The PDK used here is IHP SG13G2 with a modified .lib file: the timing, capacitance and power values were changed, while the .lef, .gds and wire RC files are unchanged. All results below are for the modified .lib, and differ from what the original PDK gives.

===== src/rtl/kat_adc_config_sequencer.sv =====
// Replays a table of KAT ADC 3-wire register writes and arbitrates single software writes.
// Optional BUSY watchdog: define KATADC_SEQ_WATCHDOG_EN.
`timescale 1ns/1ps
module kat_adc_config_sequencer #(
  parameter  int NUM_ENTRIES  = 8,
  parameter  int POWERUP_WAIT = 1024,
  parameter  int AUTOCONFIG   = 0,
  parameter  int ARM_TIMEOUT  = 7,
  parameter  int WDOG_CYCLES  = 4096,
  localparam int IDX_W        = $clog2(NUM_ENTRIES)
) (
  input  logic             wb_clk_i,
  input  logic             wb_rst_i,
  input  logic             tbl_we,
  input  logic [IDX_W-1:0] tbl_addr,
  input  logic [19:0]      tbl_data,
  input  logic [IDX_W:0]   seq_len,
  input  logic             run,
  input  logic             sw_req,
  input  logic [3:0]       sw_addr,
  input  logic [15:0]      sw_data,
  output logic             sw_ack,
  output logic             cfg_start,
  output logic [3:0]       cfg_addr,
  output logic [15:0]      cfg_data,
  input  logic             cfg_done,
  output logic             seq_busy,
  output logic             seq_done,
  output logic             seq_err
);

  localparam int CNT_MAX_A = (POWERUP_WAIT > ARM_TIMEOUT) ? POWERUP_WAIT : ARM_TIMEOUT;
  localparam int CNT_MAX   = (CNT_MAX_A > WDOG_CYCLES) ? CNT_MAX_A : WDOG_CYCLES;
  localparam int CNT_W     = $clog2(CNT_MAX + 1);

  typedef enum logic [2:0] {
    S_IDLE, S_PWRUP, S_FETCH, S_ISSUE, S_ARM, S_BUSY, S_NEXT
  } state_t;

  state_t           state, state_nx;
  logic [19:0]      ram [NUM_ENTRIES];
  logic [IDX_W:0]   idx, len, len_sat;
  logic [CNT_W-1:0] cnt;
  logic             src_sw, pwrup_pend;
  logic             start_tbl, start_sw, fetch_load, idx_inc, set_done, set_err;

  assign len_sat  = (seq_len > (IDX_W+1)'(NUM_ENTRIES)) ? (IDX_W+1)'(NUM_ENTRIES) : seq_len;
  assign seq_busy = (state != S_IDLE);

  // NOTE: the table RAM has no reset so it maps onto block/distributed RAM; contents survive reset.
  always_ff @(posedge wb_clk_i) begin
    if (tbl_we && state == S_IDLE) ram[tbl_addr] <= tbl_data;
  end

  always_comb begin
    // NOTE: every output of this block gets a default first so no latch is inferred.
    state_nx   = state;
    start_tbl  = 1'b0;
    start_sw   = 1'b0;
    fetch_load = 1'b0;
    idx_inc    = 1'b0;
    set_done   = 1'b0;
    set_err    = 1'b0;
    cfg_start  = 1'b0;
    sw_ack     = 1'b0;
    case (state)
      S_IDLE: begin
        if (pwrup_pend) begin
          state_nx = S_PWRUP;
        end else if (run) begin
          state_nx  = S_FETCH;
          start_tbl = 1'b1;
        end else if (sw_req) begin
          state_nx = S_ISSUE;
          start_sw = 1'b1;
        end
      end
      S_PWRUP: begin
        if (cnt == CNT_W'(POWERUP_WAIT - 1)) begin
          state_nx  = S_FETCH;
          start_tbl = 1'b1;
        end
      end
      S_FETCH: begin
        if (idx == len) begin
          set_done = 1'b1;
          state_nx = S_IDLE;
        end else begin
          fetch_load = 1'b1;
          state_nx   = S_ISSUE;
        end
      end
      S_ISSUE: begin
        cfg_start = 1'b1;
        state_nx  = S_ARM;
      end
      S_ARM: begin
        if (!cfg_done) begin
          state_nx = S_BUSY;
        end else if (cnt == CNT_W'(ARM_TIMEOUT - 1)) begin
          // A table replay is abandoned; a software write is still acknowledged.
          set_err  = 1'b1;
          state_nx = src_sw ? S_NEXT : S_IDLE;
        end
      end
      S_BUSY: begin
        if (cfg_done) begin
          state_nx = S_NEXT;
        end
`ifdef KATADC_SEQ_WATCHDOG_EN
        else if (cnt == CNT_W'(WDOG_CYCLES - 1)) begin
          set_err  = 1'b1;
          state_nx = src_sw ? S_NEXT : S_IDLE;
        end
`endif
      end
      S_NEXT: begin
        if (src_sw) begin
          sw_ack   = 1'b1;
          state_nx = S_IDLE;
        end else begin
          idx_inc  = 1'b1;
          state_nx = S_FETCH;
        end
      end
      default: state_nx = S_IDLE;
    endcase
  end

  // NOTE: sequential state uses non-blocking assignments so all registers update together.
  always_ff @(posedge wb_clk_i or posedge wb_rst_i) begin
    if (wb_rst_i) begin
      state      <= S_IDLE;
      pwrup_pend <= (AUTOCONFIG != 0);
      cnt        <= '0;
      idx        <= '0;
      len        <= '0;
      src_sw     <= 1'b0;
      cfg_addr   <= '0;
      cfg_data   <= '0;
      seq_done   <= 1'b0;
      seq_err    <= 1'b0;
    end else begin
      state <= state_nx;
      cnt   <= (state_nx != state) ? '0 : cnt + 1'b1;
      if (state == S_IDLE) pwrup_pend <= 1'b0;
      if (start_tbl) begin
        idx      <= '0;
        len      <= len_sat;
        src_sw   <= 1'b0;
        seq_done <= 1'b0;
        seq_err  <= 1'b0;
      end
      if (start_sw) begin
        src_sw   <= 1'b1;
        cfg_addr <= sw_addr;
        cfg_data <= sw_data;
      end
      if (fetch_load) {cfg_addr, cfg_data} <= ram[idx[IDX_W-1:0]];
      if (idx_inc) idx <= idx + 1'b1;
      if (set_done) seq_done <= 1'b1;
      if (set_err) seq_err <= 1'b1;
    end
  end

endmodule


===== config.mk =====
export PLATFORM = ihp-sg13g2
export DESIGN_NAME = kat_adc_config_sequencer
export DESIGN_NICKNAME = d
export VERILOG_FILES = /design/src/rtl/kat_adc_config_sequencer.sv
export SDC_FILE = /design/constraint.sdc
export NUM_CORES = 1
export LEC_CHECK = 0
export ABC_AREA = 1
export BUFFER_PORTS_ARGS = -buffer_cell sg13g2_buf_4
export CAP_MARGIN = 20
export CORE_MARGIN = 25
export CORE_UTILIZATION = 30
export CTS_CLUSTER_DIAMETER = 50
export DETAILED_ROUTE_END_ITERATION = 8
export LIB_FILES = /design/modified/sg13g2_stdcell_typ_1p20V_25C.lib
export PLACE_DENSITY_LB_ADDON = 0.3
export REMOVE_ABC_BUFFERS = 1
export SKIP_CTS_REPAIR_TIMING = 1
export SLEW_MARGIN = 20
export SYNTH_ARGS = -nofsm -noshare
export SYNTH_HDL_FRONTEND = slang
export SYNTH_SLANG_ARGS = --single-unit

===== constraint.sdc =====
create_clock -name wb_clk_i -period 3.2 [get_ports wb_clk_i]
set_input_delay 0.48 -clock wb_clk_i [delete_from_list [all_inputs] [get_ports wb_clk_i]]
set_output_delay 0.48 -clock wb_clk_i [all_outputs]
set_load 0.02 [all_outputs]

===== ihp-sg13g2_excerpts/config.mk =====
# Some lines of ihp-sg13g2/config.mk
# The design's config.mk overrides what is set with ?=.
export DONT_USE_CELLS += \
sg13g2_lgcp_1 \
sg13g2_sighold \
sg13g2_slgcp_1 \
sg13g2_dfrbp_2
export IO_PLACER_V ?= Metal2
export IO_PLACER_H ?= Metal3
export CORE_MARGIN ?= 17.5
export PLACE_DENSITY ?= 0.65
export MIN_ROUTING_LAYER    ?= Metal2
export MAX_ROUTING_LAYER    ?= Metal5

===== ihp-sg13g2_excerpts/tech.lef =====
# Some lines of ihp-sg13g2/lef/sg13g2_tech.lef
LAYER Metal2
  TYPE ROUTING ;
  DIRECTION VERTICAL ;
  PITCH 0.48 ;
  WIDTH 0.20 ;
END Metal2
LAYER Metal3
  TYPE ROUTING ;
  DIRECTION HORIZONTAL ;
  PITCH 0.42 ;
  WIDTH 0.20 ;
END Metal3
LAYER Metal4
  TYPE ROUTING ;
  DIRECTION VERTICAL ;
  PITCH 0.48 ;
  WIDTH 0.20 ;
END Metal4
LAYER Metal5
  TYPE ROUTING ;
  DIRECTION HORIZONTAL ;
  PITCH 0.42 ;
  WIDTH 0.20 ;
END Metal5
# Some lines of ihp-sg13g2/lef/sg13g2_stdcell.lef
SITE CoreSite
  CLASS CORE ;
  SIZE 0.48 BY 3.78 ;
END CoreSite

===== ihp-sg13g2_excerpts/setRC.tcl =====
# Some lines of ihp-sg13g2/setRC.tcl
# kohm/um and pF/um, for estimates until the routed wires are extracted.
set_layer_rc -layer Metal2 -resistance 2.53519E-03 -capacitance 1.69121E-04
set_layer_rc -layer Metal3 -resistance 1.54329E-03 -capacitance 1.82832E-04
set_layer_rc -layer Metal4 -resistance 6.31424E-04 -capacitance 1.66454E-04
set_layer_rc -layer Metal5 -resistance 6.84051E-04 -capacitance 8.57431E-05
set_wire_rc -signal -resistance 2.07259E-03 -capacitance 1.73072E-04
set_wire_rc -clock -resistance 2.48603E-03 -capacitance 1.44812E-04

===== ihp-sg13g2_excerpts/modified/cells.lib =====
/* Modified .lib (not the original IHP SG13G2 values) */
/* An excerpt, not the whole library; the values are the modified ones that the flow read. Cells:
   for some kinds of gate, the type with the most instances after synthesis (run 1). Some cells of
   the worst setup path after synthesis (run 1) are included. Some of that path's arcs have their
   delay table, with only the index points near the path's slews and loads. The other tables are
   samples, cut to their first index points. Other cells, attributes and tables are omitted. */
/* /design/modified/sg13g2_stdcell_typ_1p20V_25C.lib (modified) */
library (sg13g2_stdcell_typ_1p20V_25C) {
  delay_model : table_lookup;
  capacitive_load_unit (1,pf);
  leakage_power_unit : "1pW";
  time_unit : "1ns";
  voltage_unit : "1V";
  nom_voltage : 1.2;
  power_lut_template (POWER_7x7ds1) {
    variable_1 : input_transition_time;
    variable_2 : total_output_net_capacitance;
  }
  lu_table_template (TIMING_DELAY_7x7ds1) {
    variable_1 : input_net_transition;
    variable_2 : total_output_net_capacitance;
  }
  power_lut_template (passive_POWER_7x1ds1) {
    variable_1 : input_transition_time;
  }
  cell (sg13g2_a21oi_1) {
    area : 9.072;
    cell_leakage_power : 129.359;
    pin (Y) {
      direction : "output";
      function : "!((A1*A2)+B1)";
      timing () {
        related_pin : "A1";
        timing_sense : negative_unate;
        timing_type : combinational;
        cell_rise (TIMING_DELAY_7x7ds1) {
          index_1 ("0.0186, 0.0966");
          index_2 ("0.001, 0.0234");
          values ( \
            "0.0666125, 0.253758", \
            "0.10316, 0.29985" \
          );
        }
      }
    }
    pin (A1) {
      direction : "input";
      capacitance : 0.00226044;
    }
    pin (A2) {
      direction : "input";
      capacitance : 0.00228712;
    }
    pin (B1) {
      direction : "input";
      capacitance : 0.00215872;
    }
  }
  cell (sg13g2_and3_1) {
    area : 12.7008;
    cell_leakage_power : 255.192;
    pin (X) {
      direction : "output";
      function : "(A*B*C)";
      timing () {
        related_pin : "A";
        timing_sense : positive_unate;
        timing_type : combinational;
        cell_rise (TIMING_DELAY_7x7ds1) {
          index_1 ("0.0186, 0.0966, 0.174");
          index_2 ("0.001, 0.0234, 0.039");
          values ( \
            "0.0934964, 0.172128, 0.21785", \
            "0.126568, 0.205731, 0.251752", \
            "0.150643, 0.231402, 0.277446" \
          );
        }
      }
    }
    pin (A) {
      direction : "input";
      capacitance : 0.00223143;
    }
    pin (B) {
      direction : "input";
      capacitance : 0.00221268;
    }
    pin (C) {
      direction : "input";
      capacitance : 0.00221978;
    }
  }
  cell (sg13g2_buf_1) {
    area : 7.2576;
    cell_leakage_power : 138.999;
    pin (X) {
      direction : "output";
      function : "A";
    }
    pin (A) {
      direction : "input";
      capacitance : 0.00178808;
    }
  }
  cell (sg13g2_buf_4) {
    area : 14.5152;
    pin (X) {
      direction : "output";
      function : "A";
      timing () {
        related_pin : "A";
        timing_sense : positive_unate;
        timing_type : combinational;
        cell_fall (TIMING_DELAY_7x7ds1) {
          index_1 ("0.0186, 0.0966");
          index_2 ("0.001, 0.0936, 0.156");
          values ( \
            "0.116771, 0.236828, 0.30305", \
            "0.18671, 0.308653, 0.375169" \
          );
        }
      }
    }
    pin (A) {
      direction : "input";
      capacitance : 0.0029247;
    }
  }
  cell (sg13g2_dfrbpq_1) {
    area : 48.9888;
    cell_leakage_power : 1225.24;
    pin (Q) {
      direction : "output";
      function : "IQ";
      timing () {
        related_pin : "CLK";
        timing_sense : non_unate;
        timing_type : rising_edge;
        cell_rise (TIMING_DELAY_7x7ds1) {
          index_1 ("0.0186, 0.0966");
          index_2 ("0.001, 0.0234");
          values ( \
            "0.237594, 0.336765", \
            "0.294702, 0.394747" \
          );
        }
      }
    }
    pin (CLK) {
      direction : "input";
      capacitance : 0.00202187;
      internal_power () {
        rise_power (passive_POWER_7x1ds1) {
          index_1 ("0.0186, 0.0966, 0.174");
          values ( \
            "0.012041, 0.0116199, 0.0116487" \
          );
        }
      }
    }
    pin (D) {
      direction : "input";
      capacitance : 0.00103632;
    }
    pin (RESET_B) {
      direction : "input";
      capacitance : 0.00371326;
    }
    ff (IQ,IQN) {
      clear : "RESET_B'";
      clocked_on : "CLK";
      next_state : "D";
    }
  }
  cell (sg13g2_inv_1) {
    area : 5.4432;
    cell_leakage_power : 111.516;
    pin (Y) {
      direction : "output";
      function : "!(A)";
      timing () {
        related_pin : "A";
        timing_sense : negative_unate;
        timing_type : combinational;
        cell_rise (TIMING_DELAY_7x7ds1) {
          index_1 ("0.0186, 0.0966, 0.174");
          index_2 ("0.001, 0.0234, 0.039");
          values ( \
            "0.0287906, 0.118856, 0.179392", \
            "0.0557668, 0.178331, 0.241279", \
            "0.069243, 0.225442, 0.295732" \
          );
        }
      }
    }
    pin (A) {
      direction : "input";
      capacitance : 0.00194987;
    }
  }
  cell (sg13g2_nand2_1) {
    area : 7.2576;
    cell_leakage_power : 112.931;
    pin (Y) {
      direction : "output";
      function : "!(A*B)";
      timing () {
        related_pin : "A";
        timing_sense : negative_unate;
        timing_type : combinational;
        cell_rise (TIMING_DELAY_7x7ds1) {
          index_1 ("0.0186, 0.0966, 0.174");
          index_2 ("0.001, 0.0234, 0.039");
          values ( \
            "0.0229452, 0.0877289, 0.131397", \
            "0.0441427, 0.130808, 0.176034", \
            "0.0547211, 0.164941, 0.215568" \
          );
        }
      }
      internal_power () {
        related_pin : "B";
        rise_power (POWER_7x7ds1) {
          index_1 ("0.0186, 0.0966");
          index_2 ("0.001, 0.0234");
          values ( \
            "0.00184142, 0.0019807", \
            "0.00169741, 0.0018522" \
          );
        }
      }
    }
    pin (A) {
      direction : "input";
      capacitance : 0.00245304;
    }
    pin (B) {
      direction : "input";
      capacitance : 0.0025314;
    }
  }
  cell (sg13g2_nand2_2) {
    area : 10.8864;
    pin (Y) {
      direction : "output";
      function : "!(A*B)";
      timing () {
        related_pin : "A";
        timing_sense : negative_unate;
        timing_type : combinational;
        cell_fall (TIMING_DELAY_7x7ds1) {
          index_1 ("0.0186, 0.0966");
          index_2 ("0.001, 0.0468");
          values ( \
            "0.0280366, 0.129772", \
            "0.0491508, 0.171584" \
          );
        }
      }
    }
    pin (A) {
      direction : "input";
      capacitance : 0.00475288;
    }
    pin (B) {
      direction : "input";
      capacitance : 0.00485616;
    }
  }
  cell (sg13g2_nand3_1) {
    area : 9.072;
    pin (Y) {
      direction : "output";
      function : "!(A*B*C)";
      timing () {
        related_pin : "A";
        timing_sense : negative_unate;
        timing_type : combinational;
        cell_fall (TIMING_DELAY_7x7ds1) {
          index_1 ("0.0186, 0.0966, 0.174");
          index_2 ("0.001, 0.0234");
          values ( \
            "0.0443689, 0.182045", \
            "0.0701148, 0.219252", \
            "0.0864895, 0.254852" \
          );
        }
      }
    }
    pin (A) {
      direction : "input";
      capacitance : 0.0024478;
    }
    pin (B) {
      direction : "input";
      capacitance : 0.00255807;
    }
    pin (C) {
      direction : "input";
      capacitance : 0.00253229;
    }
  }
  cell (sg13g2_nor2_1) {
    area : 7.2576;
    cell_leakage_power : 94.5328;
    pin (Y) {
      direction : "output";
      function : "!(A+B)";
    }
    pin (A) {
      direction : "input";
      capacitance : 0.00255417;
    }
    pin (B) {
      direction : "input";
      capacitance : 0.00245201;
    }
  }
  cell (sg13g2_nor3_1) {
    area : 9.072;
    pin (Y) {
      direction : "output";
      function : "!(A+B+C)";
      timing () {
        related_pin : "C";
        timing_sense : negative_unate;
        timing_type : combinational;
        cell_rise (TIMING_DELAY_7x7ds1) {
          index_1 ("0.0186, 0.0966, 0.174");
          index_2 ("0.001, 0.0234");
          values ( \
            "0.0555197, 0.258462", \
            "0.0807273, 0.288173", \
            "0.0973617, 0.318803" \
          );
        }
      }
    }
    pin (A) {
      direction : "input";
      capacitance : 0.00252922;
    }
    pin (B) {
      direction : "input";
      capacitance : 0.0025387;
    }
    pin (C) {
      direction : "input";
      capacitance : 0.00243496;
    }
  }
  cell (sg13g2_nor3_2) {
    area : 16.3296;
    pin (Y) {
      direction : "output";
      function : "!(A+B+C)";
      timing () {
        related_pin : "C";
        timing_sense : negative_unate;
        timing_type : combinational;
        cell_rise (TIMING_DELAY_7x7ds1) {
          index_1 ("0.0186, 0.0966, 0.174");
          index_2 ("0.001, 0.0468");
          values ( \
            "0.0467609, 0.256061", \
            "0.0702227, 0.285667", \
            "0.084629, 0.316582" \
          );
        }
      }
    }
    pin (A) {
      direction : "input";
      capacitance : 0.00483814;
    }
    pin (B) {
      direction : "input";
      capacitance : 0.00483151;
    }
    pin (C) {
      direction : "input";
      capacitance : 0.00468035;
    }
  }
  cell (sg13g2_o21ai_1) {
    area : 9.072;
    cell_leakage_power : 262.145;
    pin (Y) {
      direction : "output";
      function : "!((A1+A2)*B1)";
      timing () {
        related_pin : "A1";
        timing_sense : negative_unate;
        timing_type : combinational;
        cell_rise (TIMING_DELAY_7x7ds1) {
          index_1 ("0.0186, 0.0966");
          index_2 ("0.001, 0.0234");
          values ( \
            "0.10561, 0.353331", \
            "0.15065, 0.404531" \
          );
        }
      }
      internal_power () {
        related_pin : "B1";
        rise_power (POWER_7x7ds1) {
          index_1 ("0.0186, 0.0966, 0.174");
          index_2 ("0.001, 0.0234, 0.039");
          values ( \
            "0.00182971, 0.00238457, 0.00237633", \
            "0.00166401, 0.00212956, 0.00217166", \
            "0.00182421, 0.00197327, 0.00212059" \
          );
        }
      }
    }
    pin (A1) {
      direction : "input";
      capacitance : 0.0023938;
    }
    pin (A2) {
      direction : "input";
      capacitance : 0.00237183;
    }
    pin (B1) {
      direction : "input";
      capacitance : 0.00227884;
    }
  }
  cell (sg13g2_tiehi) {
    area : 7.2576;
    cell_leakage_power : 98.7124;
    pin (L_HI) {
      direction : "output";
      function : "1";
    }
  }
  cell (sg13g2_xnor2_1) {
    area : 14.5152;
    cell_leakage_power : 303.837;
    pin (Y) {
      direction : "output";
      function : "!(A^B)";
      timing () {
        related_pin : "A";
        timing_sense : non_unate;
        timing_type : combinational;
        cell_rise (TIMING_DELAY_7x7ds1) {
          index_1 ("0.0186, 0.0966, 0.174");
          index_2 ("0.001, 0.0234");
          values ( \
            "0.0788743, 0.270302", \
            "0.11881, 0.316945", \
            "0.143618, 0.357232" \
          );
        }
      }
    }
    pin (A) {
      direction : "input";
      capacitance : 0.00556557;
    }
    pin (B) {
      direction : "input";
      capacitance : 0.00503743;
    }
  }
}

Results with the modified .lib:
---- After elaboration in Yosys (flattened, before gate mapping) ----
Memory sizes are Yosys's and may differ from the RTL's.
Cells that the tools add are included.
operators by class
  add/subtract/negate cells ............... 2
  multiplexer cells ....................... 42
  reductions and logical operators ........ 8
  magnitude comparators ................... 1
  equality and inequality tests ........... 10
operators by type and width
  operator                                                count
  two-way mux 16 bit                                      2
  two-way mux 1 bit                                       23
  two-way mux 3 bit                                       7
  case mux 3 bit (7 select lines)                         1
  two-way mux 4 bit                                       5
  adder 13 x 1 -> 13 bit (second input constant)          1
  equality test 13 x 10 -> 1 bit (second input constant)  1
  equality test 13 x 3 -> 1 bit (second input constant)   1
  two-way mux 13 bit                                      1
  nonzero test 2 bit                                      5
  equality test 3 bit (second input constant)             3
  equality test 3 x 2 -> 1 bit (second input constant)    2
  adder 4 x 1 -> 4 bit (second input constant)            1
  equality test 4 bit                                     1
  greater-than comparator 4 bit (second input constant)   1
  two-way mux 2 bit                                       2
  equality test 3 x 1 -> 1 bit (second input constant)    1
  logical NOT 3 bit                                       1
  inequality test 3 bit                                   1
  nonzero test 3 bit                                      1
  case mux 1 bit (2 select lines)                         1
  logical AND 1 bit                                       1
storage, ports and cells
  memories ................................ 1
  input port bits ......................... 53
  output and inout bits ................... 25
  logic and storage cells ................. 73
  bits in writable memories ............... 160
  register bits ........................... 47
memories
  memory  depth  bits a word  rd ports  clocked after Yosys merged registers in  write ports  RTL line  RTL
  ram     8      20           1         0                                        1            41        logic [19:0] ram [NUM_ENTRIES];

---- Depth between registers and ports, before layout ----
Gate-level depths: netlist (run 1).
  depth after elaboration ................. 6
  depth in mapped cells ................... 15
  depth with buffers taken out ............ 13

---- Least setup slack after synthesis (run 1) ----
OpenSTA, ideal clock, no wires.
  path type ............................... flip-flop to flip-flop
  start point ............................. reg cnt[0]
  end point ............................... reg cnt[10]
  cell stages (with the launch flop) ...... 14
  buffers on the path ..................... 3
  data required time ...................... 3.005 ns
  period minus slack after synthesis ...... 1.707 ns
  data arrival time ....................... 1.512 ns
  setup slack ............................. 1.493 ns
  library setup time ...................... 0.195 ns
  cells stage by stage .................... dfrbpq_1 nand2_2 nor3_2 nand4_1 buf_4 nor3_2 nand3_1 nand2_1 nand2_2 nand2_1 nand3_1 buf_4 buf_8 nor3_1
on the way
  word-level cells in the longest chain between the ends .. 6
  elaborated cells between the ends (all ways) .. 9
  those cells by class .................... add/sub (1); eq/ne (3); mux (5)
ends and longest elaborated chain
  element                            RTL line  RTL
  from (decl)                        43        logic [CNT_W-1:0] cnt;
  from (signal assigned)             145       cnt <= (state_nx != state) ? '0 : cnt + 1'b1;
  equality test 13 x 3 -> 1 bit      100       end else if (cnt == CNT_W'(ARM_TIMEOUT - 1)) begin
  two-way mux 3 bit                  100
  two-way mux 3 bit                  98        if (!cfg_done) begin
  case mux 3 bit (7 select lines) *  66        case (state)
  named net state_nx[0]              40        state_t state, state_nx;
  inequality test 3 bit *            145
  two-way mux 13 bit *               145
Mark *: on every way through the listed nets, which the timed path passes. The rest lies on a longest branch.
A chain may end at the register's enable or synchronous reset.

---- Worst setup path after layout (run 1) ----
  start point ............................. reg idx[0]
  end point ............................... reg cfg_data[2]
on the way
  word-level cells in the longest chain between the ends .. 4
  elaborated cells between the ends (all ways) .. 6
  those cells by class .................... eq/ne (1); mux (3); reduce/logical (1); memory (1)
ends and longest elaborated chain
  element                                                   RTL line  RTL
  from (decl)                                               42        logic [IDX_W:0] idx, len, len_sat;
  from (signal assigned)                                    160       if (idx_inc) idx <= idx + 1'b1;
  equality test 4 bit                                       85        if (idx == len) begin
  two-way mux 1 bit                                         85
  two-way mux 1 bit                                         66
  two-way mux 16 bit or nonzero test 2 bit (tied branches)  --
  to (signal assigned)                                      157       cfg_data <= sw_data;
  to (signal assigned)                                      159       if (fetch_load) {cfg_addr, cfg_data} <= ram[idx[IDX_W-1:0]];
  to (decl)                                                 25        output logic [15:0] cfg_data,
Several ways; a longest one is shown, not always the timed one.

---- Use of the excerpt's cells after synthesis (run 1) ----
cells by type
  cell type         count  total area (um2)
  nand2_1           268    1945.0
  dfrbpq_1          207    10140.7
  o21ai_1           175    1587.6
  nand3_1           99     898.1
  inv_1             55     299.4
  buf_1             34     246.8
  nor2_1            28     203.2
  nor3_1            21     190.5
  a21oi_1           18     163.3
  xnor2_1           13     188.7
  nor3_2            7      114.3
  buf_4             4      58.1
  and3_1            3      38.1
  nand2_2           3      32.7
  tiehi             1      7.3
  other types (12)  162    1695.9
  all cells         1098   17809.6

---- Worst setup path after synthesis (run 1), arc by arc ----
OpenSTA, ideal clock, no wires.
launch
  path type ............................... flip-flop to flip-flop
  clock arrival at the launching flip-flop .. 0.0000 ns
arc by arc
  cell type  timing arc  transitions   input slew (ns)  load (pF)  arc delay (ns)
  dfrbpq_1   CLK -> Q    rise -> rise  0.0000           0.0145     0.2838
  nand2_2    B -> Y      rise -> fall  0.1051           0.0119     0.0871
  nor3_2     C -> Y      fall -> rise  0.0607           0.0100     0.1013
  nand4_1    A -> Y      rise -> fall  0.1049           0.0028     0.1014
  buf_4      A -> X      fall -> fall  0.0828           0.0164     0.1946
  nor3_2     C -> Y      fall -> rise  0.0555           0.0075     0.0882
  nand3_1    A -> Y      rise -> fall  0.0893           0.0024     0.0771
  nand2_1    A -> Y      fall -> rise  0.0581           0.0073     0.0550
  nand2_2    A -> Y      rise -> fall  0.0474           0.0035     0.0417
  nand2_1    A -> Y      fall -> rise  0.0310           0.0025     0.0308
  nand3_1    A -> Y      rise -> fall  0.0323           0.0028     0.0601
  buf_4      A -> X      fall -> fall  0.0510           0.0138     0.1625
  buf_8      A -> X      fall -> fall  0.0500           0.0259     0.1624
  nor3_1     C -> Y      fall -> rise  0.0491           0.0010     0.0656
at the end point
  data arrival time ....................... 1.5116 ns
  data required time ...................... 3.0048 ns
  setup slack ............................. 1.4933 ns

Results with the modified .lib:
==> out/metrics.yaml, run 1 <==
run_status: "finished clean"
clock_latency_ps: 610
place_ws_ps: 783
ys_warn_count: 1
grt_setup_unrepaired: "no"
layout_setup_ws_ps: 769
path_class: "reg -> reg"
fp.dieArea_um2: 86200
route.detailed.drc: 0
fin_area_um2: 22500
hold_slack_ps: 127
ant_nets: 0
core_um2: 58800
multi_input_area_um2: 6580
numCtsBuffers: 45
taps: 0
dr.pass1.iters: 4
clkSinkCount: 207
place_congestion: 0.507
nNetsFinal: 1466
clock_skew_ps: 15.9
setup_viol: 0
die_w_um: 294
drt-wirelength-per-cell_um: 26.4
tns_ps: 0
numPortBuffers: 77
grtUsageTotal: 0.0581
fmax_ghz: 0.411
num_vias: 8037
period_share: 0.760
crit_path_end_kind: "register"
cts_tree: "built"
p_per_area_nw_per_um2: 484
drive_gt1_frac: 0.118
worst_pin_slew_ps: 536
place_area_um2: 20100
drtIter0Drc: 388
critPathMaxFanout: 8
routed_wl_um: 37900
fillers: 3728
seq_area_um2: 10100
grt_pass1_wl_um: 57800
syn_area_per_cell_um2: 16.2
synthCells: 1098
cts_buffer_depth: 3
rows: 64
synth_seq_cells: 207
antenna_found_initial: 0
seq_area_frac_synth: 0.569
ir_drop_v: 0.00558
fin_crit_ps: 2430
slew_violations: 0
final_cell_count_no_fill: 1439
synth-main-ff-cell: "dfrbpq_1"
grt_max_degree: 9
drv_cap: 0
clkTransAtPathRegs_ps: 50
dp.cells: 1366
required_ps: 3640
diodes: 0
gr-total-overflow: 0
hold_violations: 0
design_power_total_mw: 10.9
die_h_um: 294
ys_types: 27
via_per_inst: 5.59
crit_arrival_ps: 2870
start_util: 0.303
fin_util: 0.382
p_leak_nw: 4090
cts_max_level: 3
area_growth_pct: 26.1
fanout_violations: 0
grt_pass1_vias: 8482
hold_class: "in -> reg"
num_io_pins: 78
dpl.hpwl_um: 28900
cts_root_buf: "buf_8"
syn_area_um2: 17800
start_kind: "register"
slew_headroom: 0.786
## report_power, final
group | switching, mW | internal, mW
Clock | 0.798 | 2.62
Sequential | 0.309 | 5.26
Combinational | 1.03 | 0.853
Total | 2.14 | 8.73
## registers in the layout, indices dropped and copies added (netlist names)
register / flops
cfg_data: 16
idx: 4
cfg_addr: 4
state: 3
cnt: 13
ram: 160
src_sw: 1
len: 4
seq_err: 1
seq_done: 1
## kinds of logic (layout without fill, tap and decap cells)
family	after synthesis	after routing	synth area share
simple gates	534	534	0.249
compound gates	208	208	0.107
xor+xnor	16	16	0.0130
buf+inv	132	314	0.0607
other cells	1	160	0.000408
flops	207	207	0.569
## critical path, stage by stage (launching register included)
cell and delay, ps:
dfrbpq_1 400, buf_1 290, nand2_1 110, inv_1 260, buf_1 440, buf_1 430, nand2_1 110, nand4_1 70
nand3_1 90, nand3_1 60
## layer usage
layer,GRT usage,vias up,routed length (um)
Metal1,-,4314,-
Metal5,0,-,0
Metal2,0.141,3633,20400
Metal4,0,0,507
Metal3,0.0961,90,17100
## cells in the final DEF, fill, tap and decap left out, types with 11 or more instances in the layout
cell and instances:
buf_1 102, dfrbpq_1 207, buf_4 77, o21ai_1 175
nor3_1 21, nand4_1 20, buf_8 15, inv_1 55
nor2_1 28, buf_16 41, a21oi_1 18, nand2b_1 70
nand3_1 99, a22oi_1 15, nand2_1 268, tiehi 160
xnor2_1 13, inv_2 11
## final timing paths
check                                               from                        to  slack [ps]  depth (start not counted)
min in group asynchronous                       wb_rst_i         cnt[11]$_DFF_PP0_         450                          2
worst min register to register  cfg_data[10]$_DFFE_PP0P_  cfg_data[10]$_DFFE_PP0P_         420                          2
max in group asynchronous                       wb_rst_i   cfg_data[9]$_DFFE_PP0P_        1640                          4
worst max register to register        idx[0]$_DFFE_PP0P_   cfg_data[2]$_DFFE_PP0P_         770                          9
worst min-delay path                         sw_data[10]  cfg_data[10]$_DFFE_PP0P_         130                          3
worst max-delay path                  idx[0]$_DFFE_PP0P_   cfg_data[2]$_DFFE_PP0P_         770                          9
## cell type report
| cell class | count | area share |
|---|---|---|
| clock buffer | 62 | 0.101 |
| clock inverter | 11 | 0.00420 |
| inverter | 59 | 0.0146 |
| multi-input combinational | 758 | 0.293 |
| sequential | 207 | 0.452 |
| tie | 160 | 0.0517 |
| timing repair buffer | 182 | 0.0839 |
## synth_stat cells (2+ instances only)
cell	count	area [um2]
nor4_1	4	43.5
and3_1	3	38.1
nor2_1	28	203
buf_4	4	58.1
nor3_1	21	191
nand2_2	3	32.7
xnor2_1	13	189
inv_1	55	299
nor3_2	7	114
nor2b_1	6	54.4
a21oi_1	18	163
buf_2	26	236
nor2_2	2	21.8
inv_2	4	29.0
buf_1	34	247
nand4_1	20	218
nand2b_1	70	635
buf_8	9	212
and2_1	2	18.1
a22oi_1	15	163
nand3_1	99	898
o21ai_1	175	1590
nand2_1	268	1950
xor2_1	3	43.5
dfrbpq_1	207	10100
(Power assumes the default switching activity.)
==> run 2: changes to the inputs <==
Clock period 3.2 ns to 2.3 ns, I/O delays scaled along.
Results with the modified .lib:
==> run 2 against run 1 <==
Power up 32%. Non-clock buffer count is 37 higher. Clock-buffer cell count fell by 12. Global-route usage hardly changed. Cell count is 1.8% higher. Worst setup slack got worse by 600 ps. Worst hold slack lost 96 ps. First-iteration DRC count is 19% lower. Combinational power grew 45%. Clock skew about the same. Via count increased by 1.5%. Critical endpoint is now ram[4][10]$_DFFE_PP_.
==> out/metrics.yaml, run 2 (synthesis results as in run 1) <==
run_status: "finished clean"
hold_class: "in -> reg"
ir_drop_v: 0.00660  # +18%
top_regs: "ram (160), cfg_data (16), cnt (13)"
hold-path-cell-count: 3  # unchanged
path_class: "reg -> reg"
num_io_pins: 78  # unchanged
fp.dieArea_um2: 86200  # unchanged
cp.depth: 7  # -2
grt_setup_unrepaired: "no"
fmax_ghz: 0.469  # +14%
cts_max_level: 3  # unchanged
critPathMaxFanout: 8  # unchanged
setup_viol: 0  # unchanged
routed_wl_um: 38300  # +1.0%
die_w_um: 294  # unchanged
dr.pass1.iters: 4  # unchanged
layout_commonest_cell: "nand2_1"
die_h_um: 294  # unchanged
grt_pass1_wl_um: 57100  # -1.3%
drtIter0Drc: 314  # -19%
p_leak_nw: 4070  # -0.32%
cts_tree: "built"
max_stage_delay_ps: 390  # -50 ps
design_power_total_mw: 14.3  # +32%
place_congestion: 0.510  # +0.43%
crit_slowest_cell: "buf_2"
layout_setup_ws_ps: 168  # -601 ps
worst_pin_slew_ps: 446  # -90.5 ps
core_um2: 58800  # unchanged
crit_arrival_ps: 2490  # -380 ps
clock_latency_ps: 590  # -20 ps
crit_path_end_kind: "register"
gr-total-overflow: 0  # unchanged
fin_util: 0.380  # -0.00182
place_ws_ps: -51.3  # -834 ps
grt_pass1_vias: 8312  # -2.0%
grtUsageTotal: 0.0576  # -0.000467
drt-wirelength-per-cell_um: 26.2  # -0.77%
taps: 0  # unchanged
dpl.hpwl_um: 29500  # +2.0%
period_share: 0.927  # +0.167
numPortBuffers: 77  # unchanged
rows: 64  # unchanged
fin_crit_ps: 2130  # -299 ps
clkTransAtPathRegs_ps: 50  # about the same
numCtsBuffers: 41  # -8.9%
seq_area_um2: 10100  # unchanged
clock_skew_ps: 16.2  # +0.345 ps
largest_register: "ram"
reg2reg_depth: 7  # -2
grt_max_degree: 9  # unchanged
diodes: 0  # unchanged
start_util: 0.303  # unchanged
antenna_found_initial: 0  # unchanged
required_ps: 2650  # -990 ps
cts_buffer_depth: 3  # unchanged
drv_cap: 0  # unchanged
drive_gt1_frac: 0.126  # +0.00814
cts_root_buf: "buf_8"
area_growth_pct: 25.5
nNetsFinal: 1499  # +2.3%
clkSinkCount: 207  # unchanged
p_per_area_nw_per_um2: 640  # +32%
slew_violations: 0  # unchanged
multi_input_area_um2: 6580  # unchanged
slew_headroom: 0.822  # +0.0361
critPathBufInv: 3  # -1
hold_violations: 0  # unchanged
path_delay_family: "buffers and inverters"
fanout_violations: 0  # unchanged
critical_path.cell_chain: "nor3_2 -> inv_1 -> nor3_2 -> nand2_1 -> buf_2 -> buf_2 -> o21ai_1"
final_cell_mix: "nand2_1 (268), dfrbpq_1 (207), o21ai_1 (175)"
ant_nets: 0  # unchanged
fillers: 3781  # +1.4%
route.detailed.drc: 0  # unchanged
num_vias: 8155  # +1.5%
start_kind: "register"
via_per_inst: 5.57  # -0.33%
largest_reg_flops: 160  # unchanged
==> run 2: final cells by class <==
class	count	share of cell area
Clock buffer	50	0.0794
Clock inverter	12	0.00422
Inverter	59	0.0147
Multi-Input combinational cell	758	0.294
Sequential cell	207	0.454
Tie cell	160	0.0520
Timing Repair Buffer	219	0.102
==> run 2: through the flow <==
step / cell area (um2) / hold WS [ps] / std cells / TNS, ps
2_1_floorplan: 18200 / 387 / 1184 / -516
3_3_place_gp: 20300 / 402 / 1393 / 0
3_5_place_dp: 20300 / 407 / 1393 / -181
4_1_cts: 22200 / -6.70 / 1455 / -399
5_1_grt: 22400 / 2.50 / 1465 / 0
6_report: 22400 / 30.6 / 1465 / 0
==> run 2: path summary, 6_finish.rpt <==
kind,startpoint,to,slack (ps)
worst min-delay path,tbl_data[0],ram[5][0]$_DFFE_PP_,30
worst max-delay path,state[0]$_DFF_PP0_,ram[4][10]$_DFFE_PP_,170
worst max register to register,state[0]$_DFF_PP0_,ram[4][10]$_DFFE_PP_,170
min in group asynchronous,wb_rst_i,cfg_data[5]$_DFFE_PP0P_,460
worst min register to register,cfg_addr[3]$_DFFE_PP0P_,cfg_addr[3]$_DFFE_PP0P_,420
max in group asynchronous,wb_rst_i,idx[1]$_DFFE_PP0P_,990
==> run 2: worst register-to-register path, stage by stage, from the launching register on <==
cell and delay, ps:
dfrbpq_1 340, nor3_2 180, inv_1 120, nor3_2 150, nand2_1 300, buf_2 390, buf_2 270, o21ai_1 160
==> run 2: layer usage <==
| metal | track usage | routed length [um] | vias up |
|---|---|---|---|
| Metal5 | 0 | 0 | - |
| Metal4 | 0 | 801 | 0 |
| Metal3 | 0.0975 | 17500 | 101 |
| Metal2 | 0.137 | 20000 | 3681 |
| Metal1 | - | - | 4373 |
==> run 2: where the power goes <==
group          switching (mW)  total, mW  internal [mW]
registers               0.431       7.76           7.33
logic                    1.46       2.72           1.26
clock network           0.973       3.82           2.85
total                    2.86       14.3           11.4
==> run 3: changes to the inputs <==
Settings changed: ABC_AREA 1 to unset.
Clock period 2.3 ns to 1.8 ns, I/O delays scaled along.
Results with the modified .lib:
==> run 3 against run 2 <==
The run now ends with negative setup slack unresolved. Largest cell class unchanged. Utilization grew 2.9 points. Non-clock buffer count up 43. Highest routed layer unchanged. Critical path type unchanged. Critical endpoint is now cnt[12]$_DFF_PP0_. Wire length is 10% lower. Clock-buffer cell count increased by 10. Die area up 0.49%.
==> out/metrics.yaml, run 3 <==
slew_violations: 0  # unchanged
drive_gt1_frac: 0.217  # +0.0903
core_um2: 59000  # +0.40%
layout_setup_ws_ps: -98.1  # -266 ps
combPwrFrac: 0.224  # +0.034
layout_commonest_cell: "dfrbpq_1"
hold_class: "in -> reg"
drv_cap: 0  # unchanged
setup_viol: 19  # +19
grt_setup_unrepaired: "yes"
cts_max_level: 3  # unchanged
num_vias: 6351  # -22%
diodes: 0  # unchanged
crit_path_end_kind: "register"
start_util: 0.304  # +0.000591
p_sw_frac: 0.177  # -0.0233
final_cell_count_no_fill: 1131  # -23%
p_switching_mw: 3.74  # +30%
clkTransAtPathRegs_ps: 50  # about the same
worstReg2RegStart: "cnt[4]$_DFF_PP0_"
required_ps: 2230  # -420 ps
synth-main-ff-cell: "dfrbpq_1"
critical_path.cell_chain: "or4_1 -> buf_1 -> nor4_2 -> a21oi_2 -> or3_1 -> buf_8 -> and4_1"
cts_buffer_depth: 3  # unchanged
place_congestion: 0.486  # -4.7%
grt_max_degree: 9  # unchanged
synth.largest_area_cell: "dfrbpq_1"
violations: "negative setup slack"
period_share: 1.05  # +0.127
ys_warn_count: 1  # unchanged
crit_slowest_cell: "or4_1"
crit_arrival_ps: 2330  # -160 ps
p_per_area_nw_per_um2: 874  # +37%
critPathMaxFanout: 8  # unchanged
multi_input_area_um2: 6830  # +3.8%
slew_headroom: 0.859  # +0.0368
yosys-top-cells-area: "dfrbpq_1 (57%), mux2_1 (17%), mux4_1 (8.5%)"
cts_root_buf: "buf_8"
grt_pass1_wl_um: 51500  # -9.8%
dpl.hpwl_um: 25900  # -12%
fanout_violations: 0  # unchanged
syn_area_um2: 17900  # +0.59%
p_leak_nw: 4070  # -0.12%
final_cell_mix: "dfrbpq_1 (203), mux2_1 (167), tiehi (160)"
area_growth_pct: 34.8
drtIter0Drc: 182  # -42%
synth_top_area_share: 0.566  # -0.00334
top_regs: "ram (160), cfg_data (16), cnt (13)"
seqPwrFrac: 0.484  # -0.058
rows: 64  # unchanged
fillers: 3420  # -9.5%
grtUsageTotal: 0.0521  # -0.00552
clock_latency_ps: 600  # about the same
p_int_mw: 17.4  # +52%
antenna_found_initial: 0  # unchanged
syn_area_per_cell_um2: 24.8  # +53%
cts_tree: "built"
synthCells: 721  # -34%
max_stage_delay_ps: 370  # -20 ps
route.detailed.drc: 0  # unchanged
dp.cells: 1009  # -28%
critPathLaunch: "cnt[4]$_DFF_PP0_"
ir_drop_v: 0.0212  # +220%
seq_area_um2: 10100  # about the same
gr-total-overflow: 0  # unchanged
run_status: "finished, violations left"
ant_nets: 0  # unchanged
die_h_um: 294  # +0.24%
ys_top_cells_by_count: "dfrbpq_1 (207), mux2_1 (167), buf_1 (42)"
num_io_pins: 78  # unchanged
hp-start: "sw_data[12]"
taps: 0  # unchanged
place_area_um2: 20300  # about the same
p_clk_frac: 0.292  # +0.025
synth_seq_cells: 207  # unchanged
seq_area_frac_synth: 0.566  # -0.00334
largest_reg_flops: 160  # unchanged
fmax_ghz: 0.527  # +12%
worst_pin_slew_ps: 353  # -92.3 ps
fin_crit_ps: 1900  # -234 ps
hold_violations: 0  # unchanged
fin_area_um2: 24100  # +8.0%
largest_register: "ram"
routed_wl_um: 34500  # -10%
ys_types: 39  # +44%
drt-wirelength-per-cell_um: 30.5  # +16%
clkSinkCount: 207  # unchanged
path_class: "reg -> reg"
synth.most_common_cell: "dfrbpq_1"
grt_pass1_vias: 7041  # -15%
die_w_um: 294  # +0.24%
fp.dieArea_um2: 86700  # +0.49%
place_ws_ps: -334  # -283 ps
via_per_inst: 5.62  # +0.88%
start_kind: "register"
numPortBuffers: 77  # unchanged
dr.pass1.iters: 4  # unchanged
numCtsBuffers: 43  # +4.9%
clock_skew_ps: 9.50  # -6.70 ps
nNetsFinal: 1159  # -23%
[run 3: cell count changes in the layout (fill, tap and decap cells not counted), sizes merged, moves of 14 or more]
cell,change
buf,+22
nand4,-15
nand3,-86
nor2b,+14
mux4,+40
nand2,-257
inv,-53
nor3,-20
and4,+15
nor2,-15
mux2,+167
nand2b,-53
dlygate4sd3,+31
o21ai,-147
[run 3: kinds of logic after synthesis]
kind of cell,Yosys count,synth area share
AOI/OAI and AO/OA,77,0.0428
xor gates and xnor gates,17,0.0138
buffers and inverters,89,0.0538
DFF,207,0.566
muxes,207,0.254
other,1,0.000405
and+or+nand+nor,123,0.0690
[run 3: area by class of cell]
type                    count  share of cell area
inverters                   8             0.00233
repair buffers            262               0.147
clock inverters            10             0.00376
flip-flops and latches    207               0.420
multi-input cells         424               0.283
tie cells                 160              0.0481
clock buffers              60              0.0956
[run 3: final timing paths]
kind | endpoint | slack (ps) | cells past startpoint
worst min-delay path | cfg_data[12]$_DFFE_PP0P_ | 30 | 3
max in group asynchronous | len[3]$_DFFE_PP0P_ | 880 | 4
min in group asynchronous | cnt[0]$_DFF_PP0_ | 560 | 3
worst max register to register | cnt[12]$_DFF_PP0_ | -100 | 7
worst min register to register | ram[5][12]$_DFFE_PP_ | 430 | 1
worst max-delay path | cnt[12]$_DFF_PP0_ | -100 | 7
[run 3: worst max-delay path: cells and delay by family, from the launching register on]
family	cells	cell delay [ps]
and+or+nand+nor	4	940
buffers and inverters	2	410
DFF	1	270
AOI/OAI and AO/OA	1	120
[run 3: power by group through the flow]
| stage | clock network (mW) | logic (mW) | registers (mW) |
|---|---|---|---|
| 3_3_place_gp | 0 | 4.06 | 10.3 |
| 5_1_grt | 6.41 | 5.14 | 10.4 |
| 2_1_floorplan | 0 | 2.57 | 10.4 |
| 6_report | 6.17 | 4.72 | 10.2 |
| 4_1_cts | 6.21 | 4.12 | 10.2 |
| 3_5_place_dp | 0 | 4.08 | 10.3 |
[run 3: through the flow]
step                TNS, ps  hold slack (ps)   util  total power [mW]
floorplan            -58560              399      -              13.0
global placement      -9660              414  0.344              14.4
detailed placement    -9180              416  0.344              14.4
CTS                  -11820            -73.9  0.385              20.6
global route          -7670            0.446  0.409              21.9
finish                -1270             25.6  0.409              21.1
[run 3: per-layer routing]
metal / routed length, um / up-vias / global-route usage / share of wire
Metal1: - / 3449 / - / -
Metal2: 18200 / 2874 / 0.121 / 0.53
Metal3: 16100 / 28 / 0.0899 / 0.47
Metal4: 218 / 0 / 0 / 0.0063
Metal5: 0 / - / 0 / 0
